$ cat config.mk
export PLATFORM = asap7
export DESIGN_NAME = div_unit_flat
export DESIGN_NICKNAME = d
export VERILOG_FILES = /design/src/rtl/div_unit_if.sv /design/src/rtl/div_unit.sv /design/src/flat_wrapper.sv
export SDC_FILE = /design/constraint.sdc
export NUM_CORES = 1
export LEC_CHECK = 0
export BUFFER_PORTS_ARGS = -buffer_cell BUFx3_ASAP7_75t_R
export CAP_MARGIN = 40
export CELL_PAD_IN_SITES_DETAIL_PLACEMENT = 0
export CELL_PAD_IN_SITES_GLOBAL_PLACEMENT = 1
export CORE_MARGIN = 0.75
export CORE_UTILIZATION = 54
export CORNER = TC
export CTS_BUF_LIST = BUFx2_ASAP7_75t_R BUFx4_ASAP7_75t_R BUFx8_ASAP7_75t_R
export DETAILED_ROUTE_END_ITERATION = 8
export MAX_ROUTING_LAYER = M5
export PLACE_DENSITY_LB_ADDON = 0.1
export SETUP_SLACK_MARGIN = 50.0
export SLEW_MARGIN = 15
export SYNTH_ARGS = -nofsm -noshare
export SYNTH_HDL_FRONTEND = slang
export SYNTH_SLANG_ARGS = --single-unit
$ cat constraint.sdc
# times in ps, capacitances in fF
create_clock -name clk -period 1195 [get_ports clk]
set_input_delay 59.75 -clock clk [delete_from_list [all_inputs] [get_ports clk]]
set_output_delay 59.75 -clock clk [all_outputs]
set_load 1 [all_outputs]
$ cat src/rtl/div_unit_if.sv
// rtl/div_unit_if.sv - Request/response bundle between an issuing core and div_unit.
interface div_unit_if;
   logic        start;
   logic [1:0]  op;
   logic [31:0] rs1;
   logic [31:0] rs2;
   logic        busy;
   logic        done;
   logic [31:0] rd;

   modport master (output start, op, rs1, rs2, input busy, done, rd);
   modport slave  (input start, op, rs1, rs2, output busy, done, rd);
endinterface

$ cat src/rtl/div_unit.sv
// rtl/div_unit.sv - RV32M radix-2 restoring divider (DIV/DIVU/REM/REMU), fixed 34-cycle latency.
// Optional DIV_FAST_SPECIAL_EN: divide-by-zero and signed overflow skip CALC and finish in 2 cycles.
module div_unit (
   input  logic      clk,
   input  logic      rst,
   div_unit_if.slave bus
);

   typedef enum logic [1:0] {IDLE, CALC, FIX, DONE} state_e;

   state_e      state_q, state_d;
   logic [4:0]  cnt_q, cnt_d;
   logic [31:0] quo_q, quo_d;
   logic [31:0] rem_q, rem_d;
   logic [31:0] dvs_q, dvs_d;
   logic [31:0] rs1_q, rs1_d;
   logic [31:0] res_q, res_d;
   logic [31:0] rd_q, rd_d;
   logic        done_q, done_d;
   logic        is_rem_q, is_rem_d;
   logic        negq_q, negq_d;
   logic        negr_q, negr_d;
   logic        dz_q, dz_d;
   logic        ovf_q, ovf_d;

   logic        sgn_op, a_neg, b_neg, in_dz, in_ovf;
   logic [31:0] a_abs, b_abs, q_fix, r_fix;
   logic [32:0] shifted, trial;

   assign sgn_op  = ~bus.op[0];
   assign a_neg   = sgn_op & bus.rs1[31];
   assign b_neg   = sgn_op & bus.rs2[31];
   assign a_abs   = a_neg ? (~bus.rs1 + 32'd1) : bus.rs1;
   assign b_abs   = b_neg ? (~bus.rs2 + 32'd1) : bus.rs2;
   assign in_dz   = (bus.rs2 == 32'd0);
   assign in_ovf  = sgn_op & (bus.rs1 == 32'h8000_0000) & (bus.rs2 == 32'hFFFF_FFFF);

   // The remainder never exceeds the divisor, so 32 stored bits plus the shifted-in bit suffice.
   assign shifted = {rem_q, quo_q[31]};
   assign trial   = shifted - {1'b0, dvs_q};
   assign q_fix   = negq_q ? (~quo_q + 32'd1) : quo_q;
   assign r_fix   = negr_q ? (~rem_q + 32'd1) : rem_q;

   always_comb begin
      state_d  = state_q;
      cnt_d    = cnt_q;
      quo_d    = quo_q;
      rem_d    = rem_q;
      dvs_d    = dvs_q;
      rs1_d    = rs1_q;
      res_d    = res_q;
      rd_d     = rd_q;
      done_d   = 1'b0;
      is_rem_d = is_rem_q;
      negq_d   = negq_q;
      negr_d   = negr_q;
      dz_d     = dz_q;
      ovf_d    = ovf_q;
      case (state_q)
         IDLE: begin
            // done_q marks the retire cycle, which still counts as busy
            if (bus.start && !done_q) begin
               is_rem_d = bus.op[1];
               negq_d   = a_neg ^ b_neg;
               negr_d   = a_neg;
               dz_d     = in_dz;
               ovf_d    = in_ovf;
               rs1_d    = bus.rs1;
               quo_d    = a_abs;
               rem_d    = 32'd0;
               dvs_d    = b_abs;
               cnt_d    = 5'd0;
`ifdef DIV_FAST_SPECIAL_EN
               state_d  = (in_dz | in_ovf) ? FIX : CALC;
`else
               state_d  = CALC;
`endif
            end
         end
         CALC: begin
            if (!trial[32]) begin
               rem_d = trial[31:0];
               quo_d = {quo_q[30:0], 1'b1};
            end else begin
               rem_d = shifted[31:0];
               quo_d = {quo_q[30:0], 1'b0};
            end
            cnt_d = cnt_q + 5'd1;
            if (cnt_q == 5'd31) begin
               state_d = FIX;
            end
         end
         FIX: begin
            if (dz_q) begin
               res_d = is_rem_q ? rs1_q : 32'hFFFF_FFFF;
            end else if (ovf_q) begin
               res_d = is_rem_q ? 32'd0 : 32'h8000_0000;
            end else begin
               res_d = is_rem_q ? r_fix : q_fix;
            end
            state_d = DONE;
         end
         DONE: begin
            rd_d    = res_q;
            done_d  = 1'b1;
            state_d = IDLE;
         end
         default: state_d = IDLE;
      endcase
   end

   always_ff @(posedge clk) begin
      if (rst) begin
         state_q  <= IDLE;
         cnt_q    <= 5'd0;
         quo_q    <= 32'd0;
         rem_q    <= 32'd0;
         dvs_q    <= 32'd0;
         rs1_q    <= 32'd0;
         res_q    <= 32'd0;
         rd_q     <= 32'd0;
         done_q   <= 1'b0;
         is_rem_q <= 1'b0;
         negq_q   <= 1'b0;
         negr_q   <= 1'b0;
         dz_q     <= 1'b0;
         ovf_q    <= 1'b0;
      end else begin
         state_q  <= state_d;
         cnt_q    <= cnt_d;
         quo_q    <= quo_d;
         rem_q    <= rem_d;
         dvs_q    <= dvs_d;
         rs1_q    <= rs1_d;
         res_q    <= res_d;
         rd_q     <= rd_d;
         done_q   <= done_d;
         is_rem_q <= is_rem_d;
         negq_q   <= negq_d;
         negr_q   <= negr_d;
         dz_q     <= dz_d;
         ovf_q    <= ovf_d;
      end
   end

   assign bus.busy = (state_q != IDLE) | done_q;
   assign bus.done = done_q;
   assign bus.rd   = rd_q;

endmodule

$ cat src/flat_wrapper.sv
// flat-port wrapper written by rule: the top's interface ports become plain ports
module div_unit_flat 
  (clk, rst, bus_start, bus_op, bus_rs1, bus_rs2, bus_busy, bus_done, bus_rd);
  div_unit_if bus_i ();
  input  logic clk;
  input  logic rst;
  input wire logic [$bits(bus_i.start)-1:0] bus_start;
  input wire logic [$bits(bus_i.op)-1:0] bus_op;
  input wire logic [$bits(bus_i.rs1)-1:0] bus_rs1;
  input wire logic [$bits(bus_i.rs2)-1:0] bus_rs2;
  output wire logic [$bits(bus_i.busy)-1:0] bus_busy;
  output wire logic [$bits(bus_i.done)-1:0] bus_done;
  output wire logic [$bits(bus_i.rd)-1:0] bus_rd;
  assign bus_i.start = bus_start;
  assign bus_i.op = bus_op;
  assign bus_i.rs1 = bus_rs1;
  assign bus_i.rs2 = bus_rs2;
  assign bus_busy = bus_i.busy;
  assign bus_done = bus_i.done;
  assign bus_rd = bus_i.rd;
  div_unit u_core (.clk(clk), .rst(rst), .bus(bus_i));
endmodule
$ cat asap7_excerpts/config.mk
# Some lines of asap7/config.mk
# The design's config.mk overrides what is set with ?=.
export DONT_USE_CELLS          = *x1p*_ASAP7* *xp*_ASAP7*
export DONT_USE_CELLS          += SDF* ICG*
export IO_PLACER_H             ?= M4
export IO_PLACER_V             ?= M5
export PLACE_DENSITY ?= 0.60
export MIN_ROUTING_LAYER       ?= M2
export MIN_CLK_ROUTING_LAYER   ?= M4
export MAX_ROUTING_LAYER       ?= M7
$ cat asap7_excerpts/tech.lef
# Some lines of asap7/lef/asap7_tech_1x_201209.lef
LAYER M1
  TYPE ROUTING ;
  DIRECTION VERTICAL ;
  PITCH 0.036 ;
  WIDTH 0.018 ;
END M1
LAYER M2
  TYPE ROUTING ;
  DIRECTION HORIZONTAL ;
  WIDTH 0.018 ;
  PITCH 0.045 0.036 ;
END M2
LAYER M3
  TYPE ROUTING ;
  DIRECTION VERTICAL ;
  PITCH 0.036 ;
  WIDTH 0.018 ;
END M3
LAYER M4
  TYPE ROUTING ;
  DIRECTION HORIZONTAL ;
  PITCH 0.048 ;
  WIDTH 0.024 ;
END M4
LAYER M5
  TYPE ROUTING ;
  DIRECTION VERTICAL ;
  PITCH 0.048 ;
  WIDTH 0.024 ;
END M5
LAYER M6
  TYPE ROUTING ;
  DIRECTION HORIZONTAL ;
  PITCH 0.064 ;
  WIDTH 0.032 ;
END M6
LAYER M7
  TYPE ROUTING ;
  DIRECTION VERTICAL ;
  PITCH 0.064 ;
  WIDTH 0.032 ;
  TYPE ROUTING ;
  DIRECTION VERTICAL ;
END M7
# Some lines of asap7/lef/asap7sc7p5t_28_R_1x_220121a.lef
SITE asap7sc7p5t
  CLASS CORE ;
  SIZE 0.054 BY 0.270 ;
END asap7sc7p5t
$ cat asap7_excerpts/setRC.tcl
# Some lines of asap7/setRC.tcl
# kohm/um and fF/um, for estimates until the routed wires are extracted.
set_layer_rc -layer M2 -resistance 4.62311E-02 -capacitance 1.84542E-01
set_layer_rc -layer M3 -resistance 3.63251E-02 -capacitance 1.53955E-01
set_layer_rc -layer M4 -resistance 2.03083E-02 -capacitance 1.89434E-01
set_layer_rc -layer M5 -resistance 1.93005E-02 -capacitance 1.71593E-01
set_layer_rc -layer M6 -resistance 1.18619E-02 -capacitance 1.76146E-01
set_layer_rc -layer M7 -resistance 1.25311E-02 -capacitance 1.47030E-01
set_wire_rc -signal -resistance 3.23151E-02 -capacitance 1.73323E-01
set_wire_rc -clock -resistance 5.13971E-02 -capacitance 1.44549E-01
$ cat asap7_excerpts/cells.lib
/* Parts of the Liberty data used for synthesis and timing (excerpt, values as in the source). It
   holds, for a selection of cell families, the type with the most instances after synthesis. It
   also covers part of the worst setup path after synthesis. Some of that path's arcs have their
   delay table, in full. Of an arc's conditions, only those that set its delay on the path are kept.
   Units and nominal conditions, the same in each file, are given once. Other cells, attributes and
   tables are omitted. */
/* asap7/lib/NLDM/asap7sc7p5t_AO_RVT_TT_nldm_211120.lib.gz */
library (asap7sc7p5t_AO_RVT_TT_nldm_211120) {
  delay_model : table_lookup;
  capacitive_load_unit (1,ff);
  leakage_power_unit : "1pW";
  time_unit : "1ps";
  voltage_unit : "1V";
  nom_temperature : 25;
  nom_voltage : 0.7;
  operating_conditions (PVT_0P7V_25C) {
    process : 1;
    temperature : 25;
    voltage : 0.7;
  }
  cell (AO21x1_ASAP7_75t_R) {
    area : 0.08748;
    leakage_power () {
      value : 121.333;
    }
    pin (Y) {
      direction : output;
      function : "(A1 * A2) + (B)";
      max_capacitance : 46.08;
    }
    pin (A1) {
      direction : input;
      capacitance : 0.556025;
    }
    pin (A2) {
      direction : input;
      capacitance : 0.57002;
    }
    pin (B) {
      direction : input;
      capacitance : 0.570737;
    }
  }
}
/* asap7/lib/NLDM/asap7sc7p5t_INVBUF_RVT_TT_nldm_220122.lib.gz */
library (asap7sc7p5t_INVBUF_RVT_TT_nldm_211120) {
  cell (BUFx2_ASAP7_75t_R) {
    area : 0.0729;
    leakage_power () {
      value : 136.426;
    }
    pin (Y) {
      direction : output;
      function : "A";
      max_capacitance : 92.16;
    }
    pin (A) {
      direction : input;
      capacitance : 0.534279;
    }
  }
}
/* asap7/lib/NLDM/asap7sc7p5t_OA_RVT_TT_nldm_211120.lib.gz */
library (asap7sc7p5t_OA_RVT_TT_nldm_211120) {
  lu_table_template (delay_template_7x7_x1) {
    variable_1 : input_net_transition;
    variable_2 : total_output_net_capacitance;
  }
  cell (OA21x2_ASAP7_75t_R) {
    area : 0.10206;
    pin (Y) {
      direction : output;
      function : "(A1 * B) + (A2 * B)";
      max_capacitance : 92.16;
      timing () {
        related_pin : "A1";
        timing_sense : positive_unate;
        timing_type : combinational;
        cell_fall (delay_template_7x7_x1) {
          index_1 ("5, 10, 20, 40, 80, 160, 320");
          index_2 ("1.44, 2.88, 5.76, 11.52, 23.04, 46.08, 92.16");
          values ( \
            "23.8591, 27.3456, 33.0815, 43.1277, 62.1637, 99.7438, 174.61", \
            "25.1168, 28.5936, 34.3381, 44.4101, 63.4601, 101.034, 175.903", \
            "27.6404, 31.1131, 36.8611, 46.9376, 66.0017, 103.549, 178.44", \
            "32.2388, 35.7356, 41.5246, 51.5884, 70.4543, 108.009, 182.874", \
            "39.1001, 42.8197, 48.804, 59.0562, 78.017, 115.582, 190.418", \
            "49.133, 53.105, 59.41, 69.9982, 89.3092, 126.96, 201.885", \
            "63.2581, 67.6833, 74.4906, 85.5832, 104.962, 142.539, 217.486" \
          );
        }
      }
    }
    pin (A1) {
      direction : input;
      capacitance : 0.554684;
    }
    pin (A2) {
      direction : input;
      capacitance : 0.584891;
    }
    pin (B) {
      direction : input;
      capacitance : 0.572654;
    }
  }
}
/* asap7/lib/NLDM/asap7sc7p5t_SEQ_RVT_TT_nldm_220123.lib */
library (asap7sc7p5t_SEQ_RVT_TT_nldm_220123) {
  cell (DFFHQNx1_ASAP7_75t_R) {
    area : 0.2916;
    leakage_power () {
      value : 229.737;
    }
    pin (QN) {
      direction : output;
      function : "IQN";
      max_capacitance : 46.08;
    }
    pin (CLK) {
      direction : input;
      capacitance : 0.474736;
    }
    pin (D) {
      direction : input;
      capacitance : 0.558822;
    }
    ff (IQN,IQNN) {
      clocked_on : "CLK";
      next_state : "!D";
    }
  }
}
/* asap7/lib/NLDM/asap7sc7p5t_SIMPLE_RVT_TT_nldm_211120.lib.gz */
library (asap7sc7p5t_SIMPLE_RVT_TT_nldm_211120) {
  lu_table_template (delay_template_7x7_x1) {
    variable_1 : input_net_transition;
    variable_2 : total_output_net_capacitance;
  }
  cell (FAx1_ASAP7_75t_R) {
    area : 0.20412;
    pin (CON) {
      direction : output;
      function : "(!A * !B) + (!A * !CI) + (!B * !CI)";
      max_capacitance : 46.08;
      timing () {
        related_pin : "A";
        timing_sense : negative_unate;
        timing_type : combinational;
        when : "(B * !CI)";
        cell_rise (delay_template_7x7_x1) {
          index_1 ("5, 10, 20, 40, 80, 160, 320");
          index_2 ("0.72, 1.44, 2.88, 5.76, 11.52, 23.04, 46.08");
          values ( \
            "19.4293, 25.1288, 36.4655, 59.0284, 104.088, 194.151, 374.189", \
            "21.0477, 26.8016, 38.1244, 60.7281, 105.803, 195.86, 375.887", \
            "23.9436, 29.6903, 41.0582, 63.6835, 108.712, 198.79, 378.818", \
            "29.1153, 35.0914, 46.5197, 69.115, 114.216, 204.349, 384.382", \
            "36.5732, 43.8283, 56.6794, 79.5396, 124.83, 215.014, 395.104", \
            "46.9623, 56.0466, 71.9696, 99.0218, 146.441, 236.38, 416.66", \
            "61.0116, 73.0329, 93.7554, 127.577, 184.178, 279.716, 459.814" \
          );
        }
      }
    }
    pin (SN) {
      direction : output;
      function : "(A * B * !CI) + (A * !B * CI) + (!A * B * CI) + (!A * !B * !CI)";
      max_capacitance : 46.08;
    }
    pin (A) {
      direction : input;
      capacitance : 1.82696;
    }
    pin (B) {
      direction : input;
      capacitance : 1.99671;
    }
    pin (CI) {
      direction : input;
      capacitance : 1.49446;
    }
  }
  cell (NAND2x1_ASAP7_75t_R) {
    area : 0.08748;
    leakage_power () {
      value : 91.2355;
    }
    pin (Y) {
      direction : output;
      function : "(!A) + (!B)";
      max_capacitance : 46.08;
    }
    pin (A) {
      direction : input;
      capacitance : 0.990183;
    }
    pin (B) {
      direction : input;
      capacitance : 0.990331;
    }
  }
}
# Use of the excerpt's cells after synthesis
# cell n area_um2
set synth_cell_usage {}
lappend synth_cell_usage {DFFHQNx1 205 59.778}
lappend synth_cell_usage {AO21x1 156 13.647}
lappend synth_cell_usage {NAND2x1 128 11.197}
lappend synth_cell_usage {BUFx2 125 9.112}
lappend synth_cell_usage {OA21x2 78 7.961}
lappend synth_cell_usage {FAx1 1 0.204}
lappend synth_cell_usage {{types not in the excerpt (32)} 975 109.525}
lappend synth_cell_usage {{all cells} 1668 211.425}

# Cell delays on the worst setup path before layout
# OpenSTA, ideal clock, no wires.
dict set report synth_launch {
  path_kind {register to register}
  launch_clock_arrival_ps 0.0
}
# cell pins edges in_slew_ps fanout load_cap_fF cell_delay_ps out_arrival_ps
set synth_arcs {}
lappend synth_arcs {DFFHQNx1 CLK->QN rise->rise 0.0 1 0.53 43.9 43.9}
lappend synth_arcs {BUFx2 A->Y rise->rise 16.1 10 6.22 31.2 75.1}
lappend synth_arcs {INVx1 A->Y rise->fall 30.9 2 2.22 19.1 94.2}
lappend synth_arcs {FAx1 A->CON fall->rise 21.7 2 1.59 31.4 125.6}
lappend synth_arcs {INVx1 A->Y rise->fall 51.0 1 0.96 16.1 141.6}
lappend synth_arcs {MAJx2 C->Y fall->fall 17.9 1 0.96 29.8 171.4}
lappend synth_arcs {MAJx2 C->Y fall->fall 11.2 3 1.84 30.1 201.5}
lappend synth_arcs {AO21x1 A1->Y fall->fall 14.0 3 1.93 27.3 228.8}
lappend synth_arcs {AO21x1 A1->Y fall->fall 17.6 4 2.96 32.2 261.0}
lappend synth_arcs {AND4x1 C->Y fall->fall 24.2 2 1.83 26.0 287.1}
lappend synth_arcs {OA21x2 A1->Y fall->fall 15.7 1 0.53 24.4 311.4}
lappend synth_arcs {BUFx2 A->Y fall->fall 8.3 8 5.16 26.8 338.2}
lappend synth_arcs {OR2x2 B->Y fall->fall 21.7 1 0.53 25.7 363.9}
lappend synth_arcs {BUFx2 A->Y fall->fall 9.1 7 3.82 24.6 388.5}
lappend synth_arcs {BUFx2 A->Y fall->fall 17.4 10 10.43 39.0 427.5}
lappend synth_arcs {OR4x1 B->Y fall->fall 38.9 1 1.29 45.2 472.7}
lappend synth_arcs {NAND3x1 A->Y fall->rise 18.4 1 0.56 13.4 486.1}
dict set report synth_path_end {
  arrival_ps 486.1
  t_required_ps 1173.6
  path_slack_ps 687.5
}

==> impl_metrics.toml <==
[sta]
skew_ps = 8.90
rsz0062_at_grt = "no"
setup_viol = 0
hold-worst-slack_ps = 7.94
fmax_mhz = 1860
finalHoldViolCount = 0
report.final.slew_viol_count = 0
period_needed_ps = 538
fin_tns_setup_ps = 0
tightestPinTransition_ps = 214
period_share_pct = 45.0
maxSlewHeadroom_pct = 33.2

[clocking]
clkTransAtPathRegs_ps = 16
cts_sinks = 205
clock_path_buffers = 3
tritoncts = "done"
root_buffer = "BUFx4"
ctsResizeCount = 0
cts_buffers = 27
cts.htree.levels = 1
clk_latency_ps = 103

[yosys]
synth-main-ff-cell = "DFFHQNx1"
syn_avg_cell_area_um2 = 0.127
netlist_instances = 1668
syn_nets = 1738
ys_seq_area_share_pct = 28.3
synth-seq-cells = 205
synthArstFlopShare_pct = 0
syn_area_um2 = 211
yosysUniqueCellTypes = 38
yosys_warnings = 1

[global_routing]
grt_util_all_layers_pct = 16.9
grt_start_max_net_pins = 72
grt_pass1_wl_um = 7560
first_global_vias = 13783
grt-ovfl-total = 0

[cells_and_area]
final_common_cell = "DFFHQNx1"
nets = 1805
final_cells = 1899
multi_input_area_um2 = 138
fin_area_um2 = 228
syn_to_final_growth_pct = 7.65
diodes = 0
seq_area_um2 = 59.8
final_cell_mix = "DFFHQNx1 (205), AO21x1 (155), NAND2x1 (128)"
num-fill-cells = 2174
drive_gt1_share_pct = 41.9

[floorplan]
initial_core_util_pct = 54.3
core_um2 = 390
die_y_um = 21.3
ios = 103
rows = 73
die_w_um = 21.3
die_area_um2 = 453

[drt]
wl_m4_um = 444
drt_pass1_iterations = 6
drc_errors = 0
drt_iter0_drc = 403
detail_route.wirelength.m2_um = 2190
route.m3.wl_um = 2330
ant_nets = 0
dr_total_vias = 15829
wl_per_cell_um = 2.65
wl_um = 5040
vias_per_cell = 8.34

[placed_design]
dpl-instance-area_um2 = 218
place_congestion = 0.660
dp.cells = 1806
portBuffers = 102
place_hpwl_um = 3780

[min_path]
hold_path_class = "in2reg"

[run_status]
outcome = "finished clean"

[pwr]
ir_drop_v = 0.00165
power.density_mw_per_mm2 = 3990
p_leak_uw = 0.212
total_power_uw = 908

[flow_run]
maxCapViolations = 0

[setup_path]
cp_max_fo = 34
crit_required_ps = 1283
start_kind = "flop"
cp.arrival_ps = 626
setup.worst_path.class = "reg2reg"
worst_setup_path_end_kind = "flop"
synthesized netlist by cell type (28+ instances only):
| master | number | area (um^2) |
|---|---|---|
| AND2x2 | 106 | 9.27 |
| DFFHQNx1 | 205 | 59.8 |
| OR3x1 | 75 | 6.56 |
| AO21x1 | 156 | 13.6 |
| OA211x2 | 111 | 12.9 |
| XOR2x2 | 47 | 7.54 |
| OR2x2 | 32 | 2.80 |
| OA21x2 | 78 | 7.96 |
| OAI21x1 | 31 | 3.62 |
| BUFx2 | 125 | 9.11 |
| OAI22x1 | 53 | 7.73 |
| INVx1 | 97 | 4.24 |
| XNOR2x2 | 116 | 18.6 |
| AND3x1 | 68 | 5.95 |
| NAND2x1 | 128 | 11.2 |
| AND4x1 | 28 | 2.86 |
state kept, by name (all words and copies together) (netlist names):
name / count
u_core.dvs_q: 32
u_core.negr_q: 1
u_core.bus.rd: 32
u_core.state_q: 2
u_core.dz_q: 1
u_core.ovf_q: 1
u_core.rem_q: 32
u_core.negq_q: 1
u_core.res_q: 32
u_core.is_rem_q: 1
u_core.cnt_q: 5
u_core.bus.done: 1
u_core.quo_q: 32
u_core.rs1_q: 32
layer usage:
layer  vias to the layer above  GRT usage, %  part of all wire (%)
M1                        6102             -                     -
M3                         846          24.9                    46
M7                           -             -                     0
M2                        8788          34.1                    43
M6                           0             -                     0
M5                           0          1.85                   1.6
M4                          93          2.55                   8.8
logic make-up after synthesis:
family / after synthesis / share of synthesized area (%)
adder cells (fa/ha/maj): 15 / 0.965
AND/OR/NAND/NOR: 506 / 21.7
buffers and inverters: 225 / 6.43
flip-flops: 205 / 28.3
AO/OA/AOI/OAI: 550 / 29.9
XOR/XNOR: 167 / 12.7
worst paths after layout:
kind                                 start                        endpoint  slack (ps)  depth (start not counted)
max           u_core.rem_q[0]$_SDFFE_PP0P_   u_core.rem_q[12]$_SDFFE_PP0P_         657                         12
min                            bus_rs1[10]   u_core.rs1_q[10]$_SDFFE_PP0P_           8                          3
max reg2reg   u_core.rem_q[0]$_SDFFE_PP0P_   u_core.rem_q[12]$_SDFFE_PP0P_         657                         12
min reg2reg  u_core.res_q[18]$_SDFFE_PP0P_  u_core.bus.rd[18]$_SDFFE_PP0P_          51                          1
final cells by class:
cell class	instances	share of cell area, %
clock inverters	7	0.231
multi-input cells	1238	60.7
inverters	100	1.98
repair buffers	163	6.41
well taps	146	1.87
clock buffers	40	2.58
flip-flops and latches	205	26.3
per-stage QoR:
stage,utilization [%],setup slack [ps]
global placement,55.6,657
detailed placement,55.9,655
CTS,58.2,666
finish,58.4,657
global route,58.4,640
floorplan,-,687
timing repair:
item                                   4_1_cts  5_1_grt
hold buffers                                40        5
setup buffers                                0        0
endpoints found under the hold margin       41        5
worst max-delay path: stages (launching register included):
cell	delay [ps]
DFFHQNx1	83
INVx1	29
FAx1	37
INVx1	18
MAJx2	31
MAJx2	31
AO21x1	30
AO21x1	36
AND4x1	28
NOR3x1	37
OR2x2	87
AND4x1	43
AO221x1	21
power breakdown:
group | total (uW) | switching (uW) | internal, uW
Clock | 168 | 75.9 | 92.5
Combinational | 462 | 225 | 237
Sequential | 277 | 35.5 | 242
Total | 908 | 337 | 571
Note: power is estimated with default switching activity, not from simulation.
